## config.mk

```make
export PLATFORM = ihp-sg13g2
export DESIGN_NAME = c_drain
export DESIGN_NICKNAME = d
export VERILOG_FILES = /design/src/rtl/c_drain.sv
export SDC_FILE = /design/constraint.sdc
export NUM_CORES = 1
export LEC_CHECK = 0
export BUFFER_PORTS_ARGS = -buffer_cell sg13g2_buf_2
export CAP_MARGIN = 20
export CELL_PAD_IN_SITES_DETAIL_PLACEMENT = 1
export CELL_PAD_IN_SITES_GLOBAL_PLACEMENT = 2
export CORE_UTILIZATION = 36
export DETAILED_ROUTE_END_ITERATION = 8
export PLACE_DENSITY_LB_ADDON = 0.1
export SLEW_MARGIN = 20
export SYNTH_ARGS = -nofsm -noshare
export SYNTH_HDL_FRONTEND = slang
export SYNTH_SLANG_ARGS = --single-unit
```

## constraint.sdc

```tcl
create_clock -name clk -period 3.15 [get_ports clk]
set_input_delay 0.63 -clock clk [delete_from_list [all_inputs] [get_ports clk]]
set_output_delay 0.63 -clock clk [all_outputs]
set_load 0.02 [all_outputs]
```

## src/rtl/c_drain.sv

```systemverilog
// Result-matrix drain: snapshots the four C entries on start, then streams them
// out over valid/ready with storage-address tags so C storage can be reused.
module c_drain #(
  parameter int width     = 32,
  parameter int COL_MAJOR = 0
) (
  input  logic             clk,
  input  logic             reset,
  input  logic             start,
  input  logic [width-1:0] c1,
  input  logic [width-1:0] c2,
  input  logic [width-1:0] c3,
  input  logic [width-1:0] c4,
  input  logic             out_ready,
  output logic             out_valid,
  output logic [width-1:0] out_data,
  output logic [1:0]       out_idx,
  output logic             out_last,
  output logic             busy,
  output logic             done,
  output logic             overrun
);

  localparam logic [1:0] S_IDLE = 2'd0;
  localparam logic [1:0] S_SEND = 2'd1;
  localparam logic [1:0] S_DONE = 2'd2;

  logic [1:0]                  state_q, state_d;
  logic [1:0]                  cnt_q, cnt_d;
  logic [3:0][width-1:0]       buf_q, buf_d;
  logic                        ovr_q, ovr_d;
  logic [3:0][width-1:0]       c_in;
  logic [1:0]                  idx_w;
  logic                        send_w;

  assign c_in = {c4, c3, c2, c1};

  always_comb begin
    state_d = state_q;
    cnt_d   = cnt_q;
    buf_d   = buf_q;
    ovr_d   = ovr_q;
    case (state_q)
      S_SEND: begin
        // A start mid-frame is dropped; the snapshot belongs to the frame in flight.
        if (start) ovr_d = 1'b1;
        if (out_ready) begin
          if (cnt_q == 2'd3) state_d = S_DONE;
          else               cnt_d   = cnt_q + 2'd1;
        end
      end
      default: begin
        if (start) begin
          buf_d   = c_in;
          cnt_d   = 2'd0;
          state_d = S_SEND;
        end else begin
          state_d = S_IDLE;
        end
      end
    endcase
  end

  always_ff @(posedge clk or posedge reset) begin
    if (reset) begin
      state_q <= S_IDLE;
      cnt_q   <= 2'd0;
      buf_q   <= '0;
      ovr_q   <= 1'b0;
    end else begin
      state_q <= state_d;
      cnt_q   <= cnt_d;
      buf_q   <= buf_d;
      ovr_q   <= ovr_d;
    end
  end

  // Column-major order 0,2,1,3 is just the counter with its bits swapped.
  assign idx_w  = (COL_MAJOR != 0) ? {cnt_q[0], cnt_q[1]} : cnt_q;
  assign send_w = (state_q == S_SEND);

  always_comb begin
    out_valid = send_w;
    out_idx   = send_w ? idx_w : 2'd0;
    out_data  = send_w ? buf_q[idx_w] : '0;
    out_last  = send_w && (cnt_q == 2'd3);
    busy      = send_w;
    done      = (state_q == S_DONE);
    overrun   = ovr_q;
  end

endmodule

```

Yosys cells after proc, flatten, opt, wreduce, memory -nomap -nowiden
Index checks and enable logic that the tools add are counted.
{"block": "op_classes", "add_sub_neg": 1, "magnitude_cmp": 1, "eq_ne": 6, "muxes": 12, "n_bitwise": 1, "reduce_logical": 6}
{"op": "32-bit binary-select mux with 2-bit select", "n": 1}
{"op": "32-bit 2-to-1 mux", "n": 2}
{"op": "2-bit 2-to-1 mux", "n": 8}
{"op": "2-bit AND reduction", "n": 3}
{"op": "2-bit == test, second input constant", "n": 2}
{"op": "2-bit != test, second input constant", "n": 2}
{"op": "2-bit by 3-bit < comparator with 1-bit output, second input constant", "n": 1}
{"op": "3-bit AND reduction", "n": 1}
{"op": "2-bit by 1-bit adder with 2-bit output, second input constant", "n": 1}
{"op": "2-bit by 1-bit == test with 1-bit output, second input constant", "n": 1}
{"op": "2-bit by 1-bit != test with 1-bit output, second input constant", "n": 1}
{"op": "2-bit nonzero test", "n": 1}
{"op": "1-bit logical AND", "n": 1}
{"op": "1-bit 2-to-1 mux", "n": 1}
{"op": "1-bit inverter", "n": 1}
{"block": "totals", "reg_bits": 133, "in_bits": 132, "out_inout_bits": 39, "word_cells": 34}

Longest topological paths before layout
Gate-level depths: netlist (run 1).
{"block": "depth", "depth_word": 4, "ltp_mapped": 6, "depth_no_buf": 3}

Worst setup path after synthesis (run 1)
OpenSTA, ideal clock, no wires.
{"block": "synth_path", "kind": "reg-to-output", "startpoint": "reg cnt_q[0]", "endpoint": "out out_data[10]", "t_arrival_ns": 0.796, "required_time_ns": 2.520, "setup_slack_ns": 1.724, "path_stages_with_launch": 5, "path_buffers": 2, "path_cell_list": "dfrbpq_1 buf_8 buf_4 mux4_1 and2_1"}
{"block": "synth_between", "elab_chain_len": 3}
{"item": "from (decl)", "line_no": "29", "source": "logic [1:0] cnt_q, cnt_d;"}
{"item": "from (signal assigned)", "line_no": "72", "source": "cnt_q <= cnt_d;"}
{"item": "32-bit binary-select mux with 2-bit select", "line_no": "85", "source": "out_data = send_w ? buf_q[idx_w] : '0;"}
{"item": "32-bit 2-to-1 mux (implied by the code)", "line_no": "85"}
{"item": "32-bit 2-to-1 mux", "line_no": "85"}
{"item": "to (decl)", "line_no": "16", "source": "output logic [width-1:0] out_data,"}
Every way passes these cells. The select of a mux whose other input is x is not followed.

Worst setup path in the final report (run 1)
{"block": "layout_path", "startpoint": "reg cnt_q[0]", "endpoint": "out out_data[6]"}
Same word-level chain as after synthesis.

==> tab_implementation.tex, run 1 <==
\begin{tabular}{lr}
\hline
Metric & Value \\
\hline
\multicolumn{2}{l}{\textbf{Clock tree}} \\
\quad Number of instances resized during post-cts repair & 0 \\
\quad Clock Sinks & between 100 and 150 \\
\quad Number of clock buffers inserted by TritonCTS & approximately 50 \\
\quad Setup repair bufs after CTS & 0 \\
\quad TritonCTS clock tree & built \\
\quad Master cell of the clock root buffer & buf\_8 \\
\quad Clock insertion delay at the later pin of the skew report & between 0.3 and 0.4 ns \\
\quad Hold buffers post-CTS & 0 \\
\quad Clk slew on worst S/H paths & roughly 0.02 ns \\
\quad H-tree levels & 5 \\
\quad Maximum number of buffers from clock root to sink & 3 \\
\multicolumn{2}{l}{\textbf{Power}} \\
\quad Switching share of power & between 20\% and 30\% \\
\quad Leakage power & approximately 1.1 uW \\
\quad Clock Power Share & around a quarter \\
\quad Power, Total & 8230 uW \\
\quad Switching power & 1850 uW \\
\quad Pint & 6380 uW \\
\quad Peak supply drop & 5660 uV \\
\quad Sequential share of power & between 40\% and 50\% \\
\quad Combinational fraction of design power & between 20\% and 30\% \\
\quad Power density over the cells & between 500 and 600 nW/um\^{}2 \\
\multicolumn{2}{l}{\textbf{Route}} \\
\quad Initial DRT Pass Iterations & 3 \\
\quad Metal3 Wirelength & between 10 and 15 mm \\
\quad Overall via count from detail\_route & roughly 3.8k \\
\quad Metal4 wire length & 12 microns \\
\quad Drc violations & 0 \\
\quad Total Routed Length & roughly 23 mm \\
\quad 1st-iter DRT viols & $\sim$120 \\
\quad Routed Antenna Nets & 0 \\
\quad Via count normalized by instance count & between 6 and 7 \\
\quad Avg WL per Cell & $\sim$37 microns \\
\quad Metal2 layer wirelength in the final routing & between 10 and 15 mm \\
\multicolumn{2}{l}{\textbf{Worst setup path}} \\
\quad Critical path, cell by cell & buf\_1, buf\_1, mux4\_1, and2\_1, buf\_2 \\
\quad Cell mode on critical path & buf\_1 \\
\quad Worst reg-to-reg setup slack & $\sim$1.6 ns \\
\quad Critical path startpoint category & flop \\
\quad Depth of the most critical reg-to-reg path & 7 \\
\quad Worst Path Max Fanout & 8 \\
\quad Required time of the worst setup path & about 2.5 ns \\
\quad Reg2Reg Launch Point & state\_q[0] \\
\quad Startpoint-to-endpoint class of the critical path & flop to output pin \\
\quad Endpoint of the worst-slack reg-to-reg timing path & buf\_q[101] \\
\quad Worst-path cell with the longest stage delay & buf\_1 \\
\quad Kind of capture point of the worst setup path & output pin \\
\quad Largest delay share family, worst path & buffers and inverters \\
\quad Data arrival time of the worst path & 1.65 ns \\
\quad Critical path buffers and inverters & 3 \\
\quad Worst stage delay on the critical path & 0.37 ns \\
\multicolumn{2}{l}{\textbf{Timing}} \\
\quad Final-layout setup total negative slack & 0 ns \\
\quad Final cycle utilization of the critical path & between 70 and 80\% \\
\quad Slew Viols, Final & 0 \\
\quad Time the final worst path needs with I/O delays and setup & about 2.3 ns \\
\quad Setup repair after global routing missed its margin & false \\
\quad Slew at the pin closest to its max-slew limit & $\sim$0.47 ns \\
\quad Maximum clock rate & between 400 and 500 MHz \\
\quad Setup-violating endpoint count in the final report & 0 \\
\quad Number of max-fanout violations in the final report & 1 \\
\quad Setup skew after layout & between 0.003 and 0.004 ns \\
\quad Rel. slew slack & slightly above 80\% \\
\quad Number of hold violations in the final report & 0 \\
\multicolumn{2}{l}{\textbf{Final layout}} \\
\quad Antenna cells & 0 \\
\quad Final non-filler cell total & about 630 \\
\quad Final net count & around 750 \\
\quad Signed area change from the synthesized netlist to the final layout & 25.0\% \\
\quad Most common library cell in the layout ignoring fill and taps & buf\_2 \\
\quad Final cell area excluding filler cells & around 14000 sq um \\
\quad Fraction of final layout cells with drive strength greater than 1 & 35.8\% \\
\quad Commonest non-fill, non-tap cells in the layout & 174 x buf\_2, 133 x dfrbpq\_1, 128 x mux2\_1, 55 x buf\_1, 35 x and2\_1 \\
\multicolumn{2}{l}{\textbf{GRT}} \\
\quad Number of global-route vias before repair & between 4k and 5k \\
\quad First-pass GRT wire length & between 30 and 40 mm \\
\quad GRT Resource Usage Total & between 6 and 7\% \\
\quad Largest net degree at the start of global routing & 17 \\
\quad Initial antenna violation count & 0 \\
\quad Leftover overflow at the end of global routing & 0 \\
\multicolumn{2}{l}{\textbf{Synth}} \\
\quad Number of storage elements in the synthesis netlist & 133 \\
\quad Synth cell types & 19 \\
\quad Post-synthesis net count & about 500 \\
\quad Sequential element share of the synthesized area & around 58\% \\
\quad Cell area after technology mapping & $\sim$11000 sq um \\
\quad Mean cell area of the mapped netlist & just over 30 sq um \\
\quad Yosys warnings & 1 \\
\quad Synth Instances & 370 \\
\multicolumn{2}{l}{\textbf{Run status}} \\
\quad Violated checks & max-fanout violations \\
\quad Status & finished, violations left \\
\multicolumn{2}{l}{\textbf{Floorplanning}} \\
\quad I/O pin count & roughly 170 \\
\quad Die Outline Area & 44700 sq um \\
\quad Number of cell rows & 46 \\
\quad Core area & roughly 31000 sq um \\
\quad Tap Count & 0 \\
\quad Die extent in y & $\sim$210 microns \\
\quad Starting Density & between 30\% and 40\% \\
\quad Die Width & between 200 and 250 microns \\
\multicolumn{2}{l}{\textbf{Min path}} \\
\quad Hold Path Class & flop to flop \\
\quad Worst Hold Path Cells & 1 \\
\quad Hold Path Origin & overrun \\
\quad Worst hold endpoint & overrun \\
\multicolumn{2}{l}{\textbf{Place}} \\
\quad Cell total after placement & about 570 \\
\quad DPL Wire Length & about 18 mm \\
\quad Post-placement cell area & around 12000 sq um \\
\quad IO Port Bufs & between 150 and 200 \\
\quad Final weighted congestion in routability-driven placement & around 0.56 \\
\multicolumn{2}{l}{\textbf{Run}} \\
\quad \# Max-Cap Violations & 0 \\
\hline
\end{tabular}
through the flow:
| stage | util (%) | hold WS (ns) | worst slack, ns |
|---|---|---|---|
| after global placement | 40.8 | 0.282 | 1.24 |
| after floorplan | - | 0.298 | 0.0397 |
| after CTS | 45.8 | 0.296 | 0.811 |
| after global routing | 45.8 | 0.303 | 0.723 |
| final | 45.8 | 0.290 | 0.867 |
| after detailed placement | 40.8 | 0.290 | 1.22 |
power by group through the flow:
stage	clock (uW)	sequential (uW)	combinational (uW)
2_1_floorplan	0	3640	2000
3_5_place_dp	0	3750	2440
5_1_grt	2230	3790	2600
3_3_place_gp	0	3740	2420
4_1_cts	2140	3730	2450
6_report	2110	3720	2400
flip-flops by register name, indices dropped and copies added (netlist names):
register,count
buf_q,128
state_q,2
overrun,1
cnt_q,2
worst max-delay path by stage:
stage / start / end / slack (ns) / cells after the start
finish: cnt_q[0] / out_data[6] / 0.87 / 5
global route: cnt_q[0] / out_data[6] / 0.72 / 5
CTS: cnt_q[0] / out_data[6] / 0.81 / 5
detailed placement: cnt_q[0] / out_data[6] / 1.22 / 5
global placement: cnt_q[0] / out_data[6] / 1.24 / 5
floorplan: reset / buf_q[0] / 0.04 / 1
area by class of cell:
class                           count  area (sq um)
Fill cell                        1870         16600
Clock inverter                      5          27.2
Clock buffer                       49          1500
Multi-Input combinational cell    207          3990
Inverter                            2          10.9
Timing Repair Buffer              229          1980
Sequential cell                   133          6520
worst register-to-register path, stage delays in order (launching register included):
cell      delay, ns
dfrbpq_1       0.17
nor2b_2        0.11
buf_1          0.13
nor2b_1        0.18
buf_1          0.24
buf_2          0.17
buf_1          0.22
mux2_1         0.21
synth_stat cells:
cell | count | area [sq um]
a21o_1 | 3 | 38.1
a21oi_1 | 1 | 9.07
and2_1 | 35 | 318
and3_1 | 1 | 12.7
and4_1 | 1 | 14.5
buf_1 | 2 | 14.5
buf_16 | 11 | 499
buf_2 | 7 | 63.5
buf_4 | 7 | 102
buf_8 | 1 | 23.6
dfrbpq_1 | 133 | 6520
inv_1 | 2 | 10.9
mux2_1 | 128 | 2320
mux4_1 | 32 | 1220
nand2b_1 | 1 | 9.07
nand3_1 | 1 | 9.07
nor2b_1 | 2 | 18.1
nor2b_2 | 1 | 12.7
nor3_1 | 1 | 9.07
routing by layer:
metal,global-route usage [%],vias to the layer above,part of all wire (%)
Metal3,11.6,4,47
Metal5,0,-,0
Metal2,16.6,1771,53
Metal1,-,2006,-
Metal4,0,0,0.052
cells by family after synthesis:
| kind of cell | Yosys count | synth area share [%] |
|---|---|---|
| AO/OA/AOI/OAI | 4 | 0.420 |
| buffers and inverters | 30 | 6.36 |
| flip-flops | 133 | 58.1 |
| multiplexers | 160 | 31.6 |
| AND/OR/NAND/NOR | 43 | 3.59 |
Note: power is estimated with default switching activity, not from simulation.
==> run 2, diff against run 1 <==
--- a/config.mk
+++ b/config.mk
@@ -9,7 +9,7 @@
 export CAP_MARGIN = 20
 export CELL_PAD_IN_SITES_DETAIL_PLACEMENT = 1
 export CELL_PAD_IN_SITES_GLOBAL_PLACEMENT = 2
-export CORE_UTILIZATION = 36
+export CORE_UTILIZATION = 40
 export DETAILED_ROUTE_END_ITERATION = 8
 export PLACE_DENSITY_LB_ADDON = 0.1
 export SLEW_MARGIN = 20
==> constraint.sdc (replaced) <==
create_clock -name clk -period 2.4 [get_ports clk]
set_input_delay 0.48 -clock clk [delete_from_list [all_inputs] [get_ports clk]]
set_output_delay 0.48 -clock clk [all_outputs]
set_load 0.02 [all_outputs]
==> run 2 against run 1 <==
  * The run still ends with max-fanout violations unresolved
  * Clock skew down 0.00062 ns
  * Critical path type unchanged
  * Highest routed layer unchanged
  * Global-route usage rose by 0.53 points
  * Register-to-register slack worse by 0.69 ns
  * Sequential power grew 31%
  * Largest cell class unchanged
==> tab_implementation.tex, run 2 (same netlist as run 1, synthesis figures left out) <==
\begin{tabular}{lr}
\hline
Metric & Value \\
\hline
\multicolumn{2}{l}{\textbf{Clock tree}} \\
\quad Clk slew on worst S/H paths & 0.02 ns (about the same) \\
\quad Clock Sinks & 133 (unchanged) \\
\quad Number of instances resized during post-cts repair & 0 (unchanged) \\
\quad H-tree levels & 5 (unchanged) \\
\quad Number of clock buffers inserted by TritonCTS & 49 (unchanged) \\
\quad Hold buffers post-CTS & 0 (unchanged) \\
\quad Clock insertion delay at the later pin of the skew report & 0.36 ns (was 0.37 ns) \\
\quad Setup repair bufs after CTS & 0 (unchanged) \\
\quad Maximum number of buffers from clock root to sink & 3 (unchanged) \\
\quad TritonCTS clock tree & built (unchanged) \\
\quad Master cell of the clock root buffer & buf\_8 (unchanged) \\
\multicolumn{2}{l}{\textbf{Floorplanning}} \\
\quad Die extent in y & 202 microns (was 212 microns) \\
\quad Die Outline Area & 41000 sq um (was 44700 sq um) \\
\quad Number of cell rows & 43 (was 46) \\
\quad I/O pin count & 171 (unchanged) \\
\quad Core area & 27200 sq um (was 30600 sq um) \\
\quad Tap Count & 0 (unchanged) \\
\quad Starting Density & 41.3\% (was 36.6\%) \\
\quad Die Width & 202 microns (was 212 microns) \\
\multicolumn{2}{l}{\textbf{Power}} \\
\quad Leakage power & 0.891 uW (was 1.11 uW) \\
\quad Power density over the cells & 768 nW/um\^{}2 (was 587 nW/um\^{}2) \\
\quad Peak supply drop & 5740 uV (was 5660 uV) \\
\multicolumn{2}{l}{\textbf{Worst setup path}} \\
\quad Crit. Startpoint & cnt\_q[1] (was cnt\_q[0]) \\
\quad Number of gates on the worst path with buffers counted & 5 (unchanged) \\
\quad Worst stage delay on the critical path & 0.26 ns (was 0.37 ns) \\
\quad Worst Path Max Fanout & 7 (was 8) \\
\quad Worst-path cell with the longest stage delay & buf\_1 (unchanged) \\
\quad Depth of the most critical reg-to-reg path & 6 (was 7) \\
\quad Largest delay share family, worst path & buffers and inverters (unchanged) \\
\quad Startpoint-to-endpoint class of the critical path & flop to output pin (unchanged) \\
\quad Data arrival time of the worst path & 1.47 ns (was 1.65 ns) \\
\quad Critical path, cell by cell & buf\_2, buf\_1, mux4\_1, and2\_1, buf\_2 (was buf\_1, buf\_1, mux4\_1, and2\_1, buf\_2) \\
\quad Required time of the worst setup path & 1.92 ns (was 2.52 ns) \\
\quad Reg2Reg Launch Point & state\_q[0] (unchanged) \\
\quad Critical path buffers and inverters & 3 (unchanged) \\
\quad Cell mode on critical path & buf\_2 (was buf\_1) \\
\quad Kind of capture point of the worst setup path & output pin (unchanged) \\
\quad Critical path startpoint category & flop (unchanged) \\
\multicolumn{2}{l}{\textbf{Run}} \\
\quad \# Max-Cap Violations & 0 (unchanged) \\
\multicolumn{2}{l}{\textbf{Run status}} \\
\quad Status & finished, violations left (unchanged) \\
\quad Violated checks & max-fanout violations (unchanged) \\
\multicolumn{2}{l}{\textbf{Place}} \\
\quad Cell total after placement & 579 (was 571) \\
\quad DPL Wire Length & 17.7 mm (was 18.1 mm) \\
\quad IO Port Bufs & 170 (unchanged) \\
\quad Post-placement cell area & 12600 sq um (was 12500 sq um) \\
\quad Final weighted congestion in routability-driven placement & 0.535 (was 0.559) \\
\multicolumn{2}{l}{\textbf{GRT}} \\
\quad GRT Resource Usage Total & 7.47\% (was 6.94\%) \\
\quad Largest net degree at the start of global routing & 17 (unchanged) \\
\quad Initial antenna violation count & 0 (unchanged) \\
\quad Number of global-route vias before repair & 4608 (was 4546) \\
\quad Leftover overflow at the end of global routing & 0 (unchanged) \\
\quad First-pass GRT wire length & 34.3 mm (was 34.5 mm) \\
\multicolumn{2}{l}{\textbf{Final layout}} \\
\quad Final cell area excluding filler cells & 14100 sq um (was 14000 sq um) \\
\quad Fraction of final layout cells with drive strength greater than 1 & 37.0\% (was 35.8\%) \\
\quad Final cell utilization of the core & 52.1\% (was 45.8\%) \\
\quad Largest registers & buf\_q (128), cnt\_q (2), state\_q (2) (unchanged) \\
\quad Fillers & 1593 (was 1870) \\
\quad Signed area change from the synthesized netlist to the final layout & 26.0\% (was 25.0\%) \\
\quad Antenna cells & 0 (unchanged) \\
\quad Final non-filler cell total & 633 (was 625) \\
\quad Top reg by flops & buf\_q (unchanged) \\
\quad Flip-flop count of the largest register, all copies and words added & 128 (unchanged) \\
\quad Commonest non-fill, non-tap cells in the layout & 181 x buf\_2, 133 x dfrbpq\_1, 128 x mux2\_1, 54 x buf\_1 (was 174 x buf\_2, 133 x dfrbpq\_1, 128 x mux2\_1, 55 x buf\_1, 35 x and2\_1) \\
\quad Most common library cell in the layout ignoring fill and taps & buf\_2 (unchanged) \\
\quad Final net count & 762 (was 754) \\
\multicolumn{2}{l}{\textbf{Timing}} \\
\quad Final-layout setup total negative slack & 0 ns (unchanged) \\
\quad Slew Viols, Final & 0 (unchanged) \\
\quad Rel. slew slack & 84.3\% (was 81.4\%) \\
\quad Final cycle utilization of the critical path & $\sim$81\% \\
\quad Setup repair after global routing missed its margin & false (unchanged) \\
\quad Setup-violating endpoint count in the final report & 0 (unchanged) \\
\quad Maximum clock rate & 513 MHz \\
\quad Number of hold violations in the final report & 0 (unchanged) \\
\quad Setup skew after layout & 0.00318 ns (was 0.00380 ns) \\
\quad Number of max-fanout violations in the final report & 1 (unchanged) \\
\quad Slew at the pin closest to its max-slew limit & 0.392 ns (was 0.468 ns) \\
\quad Time the final worst path needs with I/O delays and setup & about 2 ns \\
\multicolumn{2}{l}{\textbf{Min path}} \\
\quad Hold Path Origin & overrun (unchanged) \\
\quad Worst Hold Path Cells & 1 (unchanged) \\
\quad Hold Path Class & flop to flop (unchanged) \\
\multicolumn{2}{l}{\textbf{Route}} \\
\quad Initial DRT Pass Iterations & 4 (was 3) \\
\quad Avg WL per Cell & 35.8 microns (was 36.6 microns) \\
\quad Via count normalized by instance count & 6.05 (about the same) \\
\quad Routed Antenna Nets & 0 (unchanged) \\
\quad 1st-iter DRT viols & 101 (was 121) \\
\quad Drc violations & 0 (unchanged) \\
\quad Total Routed Length & 22.7 mm (was 22.9 mm) \\
\quad Overall via count from detail\_route & 3827 (was 3781) \\
\hline
\end{tabular}
-- run 2: cell count changes in the layout (fill, tap and decap cells not counted) --
cell,delta
inv_2,+1
buf_8,+2
buf_1,-1
buf_2,+7
inv_1,-1
-- run 2: layout make-up --
| class | instances | area [sq um] | area share [%] |
|---|---|---|---|
| Inverter | 2 | 12.7 | 0.0899 |
| Multi-Input combinational cell | 207 | 3990 | 28.2 |
| Sequential cell | 133 | 6520 | 46.1 |
| Clock buffer | 49 | 1500 | 10.6 |
| Timing Repair Buffer | 237 | 2080 | 14.7 |
| Clock inverter | 5 | 27.2 | 0.193 |
-- run 2: worst paths after layout --
check | end | slack, ns
hold / removal | overrun | 0.29
setup reg to reg | buf_q[58] | 0.91
min in group asynchronous | buf_q[13] | 0.51
setup / recovery | out_data[20] | 0.45
max in group asynchronous | buf_q[37] | 1.36
hold reg to reg | overrun | 0.29
-- run 2: through the flow --
| stage | total power [uW] | hold WS (ns) | setup slack (ns) |
|---|---|---|---|
| global route | 11300 | 0.275 | 0.318 |
| global placement | 8100 | 0.273 | 0.816 |
| detailed placement | 8130 | 0.282 | 0.808 |
| CTS | 11000 | 0.283 | 0.404 |
| finish | 10900 | 0.287 | 0.451 |
| floorplan | 7390 | 0.298 | 0.550 |
-- run 2: metal layers --
layer   GRT usage [%]  up-vias  routed length (microns)
Metal1              -     2022                        -
Metal2           17.7     1795                    12000
Metal3           12.7       10                    10700
Metal4              0        0                       44
Metal5              0        -                        0
-- run 2: power by group --
part	switching, uW	internal (uW)	total, uW
Combinational	1290	1910	3200
Clock	803	1980	2780
Sequential	367	4510	4880
==> run 3, diff against run 2 <==
==> constraint.sdc (replaced) <==
create_clock -name clk -period 1.9 [get_ports clk]
set_input_delay 0.38 -clock clk [delete_from_list [all_inputs] [get_ports clk]]
set_output_delay 0.38 -clock clk [all_outputs]
set_load 0.02 [all_outputs]
==> run 3 against run 2 <==
  * The flow still finishes with violations (max-fanout violations)
  * Setup slack lost 0.34 ns
  * First-iteration DRC count grew 31%
  * Utilization shrank 0.073 points
  * Clock-buffer cell count is the same
  * Non-clock buffer count shrank 1
  * Register-to-register slack lost 0.28 ns
  * Critical endpoint is now out_data[15]
  * Largest power group unchanged
==> tab_implementation.tex, run 3 (same netlist as run 1, synthesis figures left out) <==
\begin{tabular}{lr}
\hline
Metric & Value \\
\hline
\multicolumn{2}{l}{\textbf{Run status}} \\
\quad Status & finished, violations left (unchanged) \\
\quad Violated checks & max-fanout violations (unchanged) \\
\multicolumn{2}{l}{\textbf{Timing}} \\
\quad Setup skew after layout & 0.00559 ns (was 0.00318 ns) \\
\quad Maximum clock rate & approximately 560 MHz \\
\quad Time the final worst path needs with I/O delays and setup & around 1.8 ns \\
\quad Rel. slew slack & 87.0\% (was 84.3\%) \\
\quad Final cycle utilization of the critical path & between 90\% and 100\% \\
\quad Number of max-fanout violations in the final report & 1 (unchanged) \\
\quad Slew Viols, Final & 0 (unchanged) \\
\quad Setup-violating endpoint count in the final report & 0 (unchanged) \\
\quad Setup repair after global routing missed its margin & false (unchanged) \\
\quad Final-layout setup total negative slack & 0 ns (unchanged) \\
\quad Number of hold violations in the final report & 0 (unchanged) \\
\quad Slew at the pin closest to its max-slew limit & 0.325 ns (was 0.392 ns) \\
\quad Post-route setup slack & 0.107 ns (was 0.451 ns) \\
\multicolumn{2}{l}{\textbf{Route}} \\
\quad Drc violations & 0 (unchanged) \\
\quad Initial DRT Pass Iterations & 4 (unchanged) \\
\quad Via count normalized by instance count & 6.02 (was 6.05) \\
\quad Total Routed Length & 22.7 mm (about the same) \\
\quad Routed Antenna Nets & 0 (unchanged) \\
\quad 1st-iter DRT viols & 132 (was 101) \\
\quad Avg WL per Cell & 35.9 microns (was 35.8 microns) \\
\quad Overall via count from detail\_route & 3803 (was 3827) \\
\multicolumn{2}{l}{\textbf{Floorplanning}} \\
\quad Core area & 27200 sq um (unchanged) \\
\quad Die Outline Area & 41000 sq um (unchanged) \\
\quad I/O pin count & 171 (unchanged) \\
\quad Die extent in y & 202 microns (unchanged) \\
\quad Tap Count & 0 (unchanged) \\
\quad Starting Density & 41.3\% (unchanged) \\
\quad Die Width & 202 microns (unchanged) \\
\quad Number of cell rows & 43 (unchanged) \\
\multicolumn{2}{l}{\textbf{Final layout}} \\
\quad Multi-input gate area & 3990 sq um (unchanged) \\
\quad Signed area change from the synthesized netlist to the final layout & 25.8\% (was 26.0\%) \\
\quad Antenna cells & 0 (unchanged) \\
\quad Flip-flop count of the largest register, all copies and words added & 128 (unchanged) \\
\quad Final cell utilization of the core & 52.0\% (was 52.1\%) \\
\quad Commonest non-fill, non-tap cells in the layout & 179 x buf\_2, 133 x dfrbpq\_1, 128 x mux2\_1, 55 x buf\_1, 35 x and2\_1 (was 181 x buf\_2, 133 x dfrbpq\_1, 128 x mux2\_1, 54 x buf\_1) \\
\quad Most common library cell in the layout ignoring fill and taps & buf\_2 (unchanged) \\
\quad Final cell area excluding filler cells & 14100 sq um (about the same) \\
\quad Fraction of final layout cells with drive strength greater than 1 & 36.7\% (was 37.0\%) \\
\quad Largest registers & buf\_q (128), cnt\_q (2), state\_q (2) (unchanged) \\
\quad FF/Latch Area & 6520 sq um (unchanged) \\
\quad Fillers & 1608 (was 1593) \\
\quad Top reg by flops & buf\_q (unchanged) \\
\quad Final net count & 761 (was 762) \\
\multicolumn{2}{l}{\textbf{Clock tree}} \\
\quad Maximum number of buffers from clock root to sink & 3 (unchanged) \\
\quad Clock insertion delay at the later pin of the skew report & 0.37 ns (was 0.36 ns) \\
\quad Clock Sinks & 133 (unchanged) \\
\quad Number of clock buffers inserted by TritonCTS & 49 (unchanged) \\
\quad H-tree levels & 5 (unchanged) \\
\quad Clk slew on worst S/H paths & 0.03 ns (was 0.02 ns) \\
\quad Master cell of the clock root buffer & buf\_8 (unchanged) \\
\quad Setup repair bufs after CTS & 0 (unchanged) \\
\quad TritonCTS clock tree & built (unchanged) \\
\multicolumn{2}{l}{\textbf{Place}} \\
\quad Minimum setup slack after placement & 0.374 ns (was 0.808 ns) \\
\quad IO Port Bufs & 170 (unchanged) \\
\quad Final weighted congestion in routability-driven placement & 0.548 (was 0.535) \\
\quad Post-placement cell area & 12600 sq um (about the same) \\
\quad DPL Wire Length & 17.9 mm (was 17.7 mm) \\
\multicolumn{2}{l}{\textbf{GRT}} \\
\quad First-pass GRT wire length & 34.4 mm (was 34.3 mm) \\
\quad Initial antenna violation count & 0 (unchanged) \\
\quad Leftover overflow at the end of global routing & 0 (unchanged) \\
\quad Largest net degree at the start of global routing & 17 (unchanged) \\
\quad GRT Resource Usage Total & 7.54\% (was 7.47\%) \\
\quad Number of global-route vias before repair & 4558 (was 4608) \\
\multicolumn{2}{l}{\textbf{Worst setup path}} \\
\quad Worst Path Max Fanout & 6 (was 7) \\
\quad Worst-path cell with the longest stage delay & mux4\_1 (was buf\_1) \\
\quad Critical path startpoint category & flop (unchanged) \\
\quad Kind of capture point of the worst setup path & output pin (unchanged) \\
\quad Worst stage delay on the critical path & 0.32 ns (was 0.26 ns) \\
\quad Data arrival time of the worst path & 1.41 ns (was 1.47 ns) \\
\quad Required time of the worst setup path & 1.52 ns (was 1.92 ns) \\
\quad Critical path buffers and inverters & 2 (was 3) \\
\quad Critical path, cell by cell & buf\_1, mux4\_1, and2\_1, buf\_2 (was buf\_2, buf\_1, mux4\_1, and2\_1, buf\_2) \\
\quad Startpoint-to-endpoint class of the critical path & flop to output pin (unchanged) \\
\quad Largest delay share family, worst path & buffers and inverters (unchanged) \\
\multicolumn{2}{l}{\textbf{Power}} \\
\quad Clock Power Share & 25.6\% (about the same) \\
\quad Peak supply drop & 7330 uV (was 5740 uV) \\
\quad Switching share of power & 22.5\% (was 22.6\%) \\
\quad Power density over the cells & 969 nW/um\^{}2 (was 768 nW/um\^{}2) \\
\quad Switching power & 3080 uW (was 2460 uW) \\
\quad Combinational fraction of design power & 29.4\% (about the same) \\
\quad Pint & 10600 uW (was 8400 uW) \\
\quad Sequential share of power & 45.1\% (was 44.9\%) \\
\quad Leakage power & 0.888 uW (was 0.891 uW) \\
\multicolumn{2}{l}{\textbf{Run}} \\
\quad \# Max-Cap Violations & 0 (unchanged) \\
\multicolumn{2}{l}{\textbf{Min path}} \\
\quad Hold Path Class & input port to flop (was flop to flop) \\
\hline
\end{tabular}
[run 3: cell types whose count changed in the layout (fill, tap and decap cells not counted), sizes merged]
cell / previous run / this run
buf: 286 / 285
[run 3: path summary, 6_finish.rpt]
kind | start | endpoint | slack (ns) | cells past startpoint
min in group asynchronous | reset | buf_q[54] | 0.45 | 3
max | cnt_q[0] | out_data[15] | 0.11 | 4
max reg2reg | state_q[0] | buf_q[72] | 0.63 | 6
min reg2reg | overrun | overrun | 0.28 | 1
max in group asynchronous | reset | buf_q[35] | 1.08 | 4
min | c4[17] | buf_q[113] | 0.20 | 2
[run 3: per-stage QoR]
stage,instances,hold slack [ns],power [uW]
after detailed placement,578,0.280,10300
after CTS,632,0.180,13800
final,632,0.202,13700
after global routing,632,0.172,14300
after global placement,578,0.272,10200
after floorplan,370,0.298,9330
[run 3: timing repair]
action | in CTS | in global routing
hold buffers | 0 | 0
cloned | 0 | 0
setup endpoints to repair | 6 | 7
gates resized for setup | 1 | 2
hold endpoints to repair | 0 | 0
[run 3: layer usage]
metal   routed length, microns  share of wire [%]  vias to the layer above  GRT usage (%)
Metal5                       0                  0                        -              0
Metal4                      35               0.15                        0              0
Metal3                   10700                 47                       12           12.8
Metal2                   11900                 53                     1771           17.9
Metal1                       -                  -                     2020              -
[run 3: layout make-up]
type                       instances  area share (%)
clock inverter                     5           0.193
clock buffer                      49            10.7
timing repair buffer             236            14.6
inverter                           2          0.0900
multi-input combinational        207            28.3
sequential                       133            46.2
[run 3: power by group through the flow]
| stage | logic, uW | clock network (uW) | registers [uW] |
|---|---|---|---|
| after floorplan | 3310 | 0 | 6020 |
| after global placement | 4020 | 0 | 6190 |
| after detailed placement | 4060 | 0 | 6220 |
| after CTS | 4090 | 3540 | 6190 |
| after global routing | 4320 | 3680 | 6290 |
| final | 4020 | 3500 | 6170 |
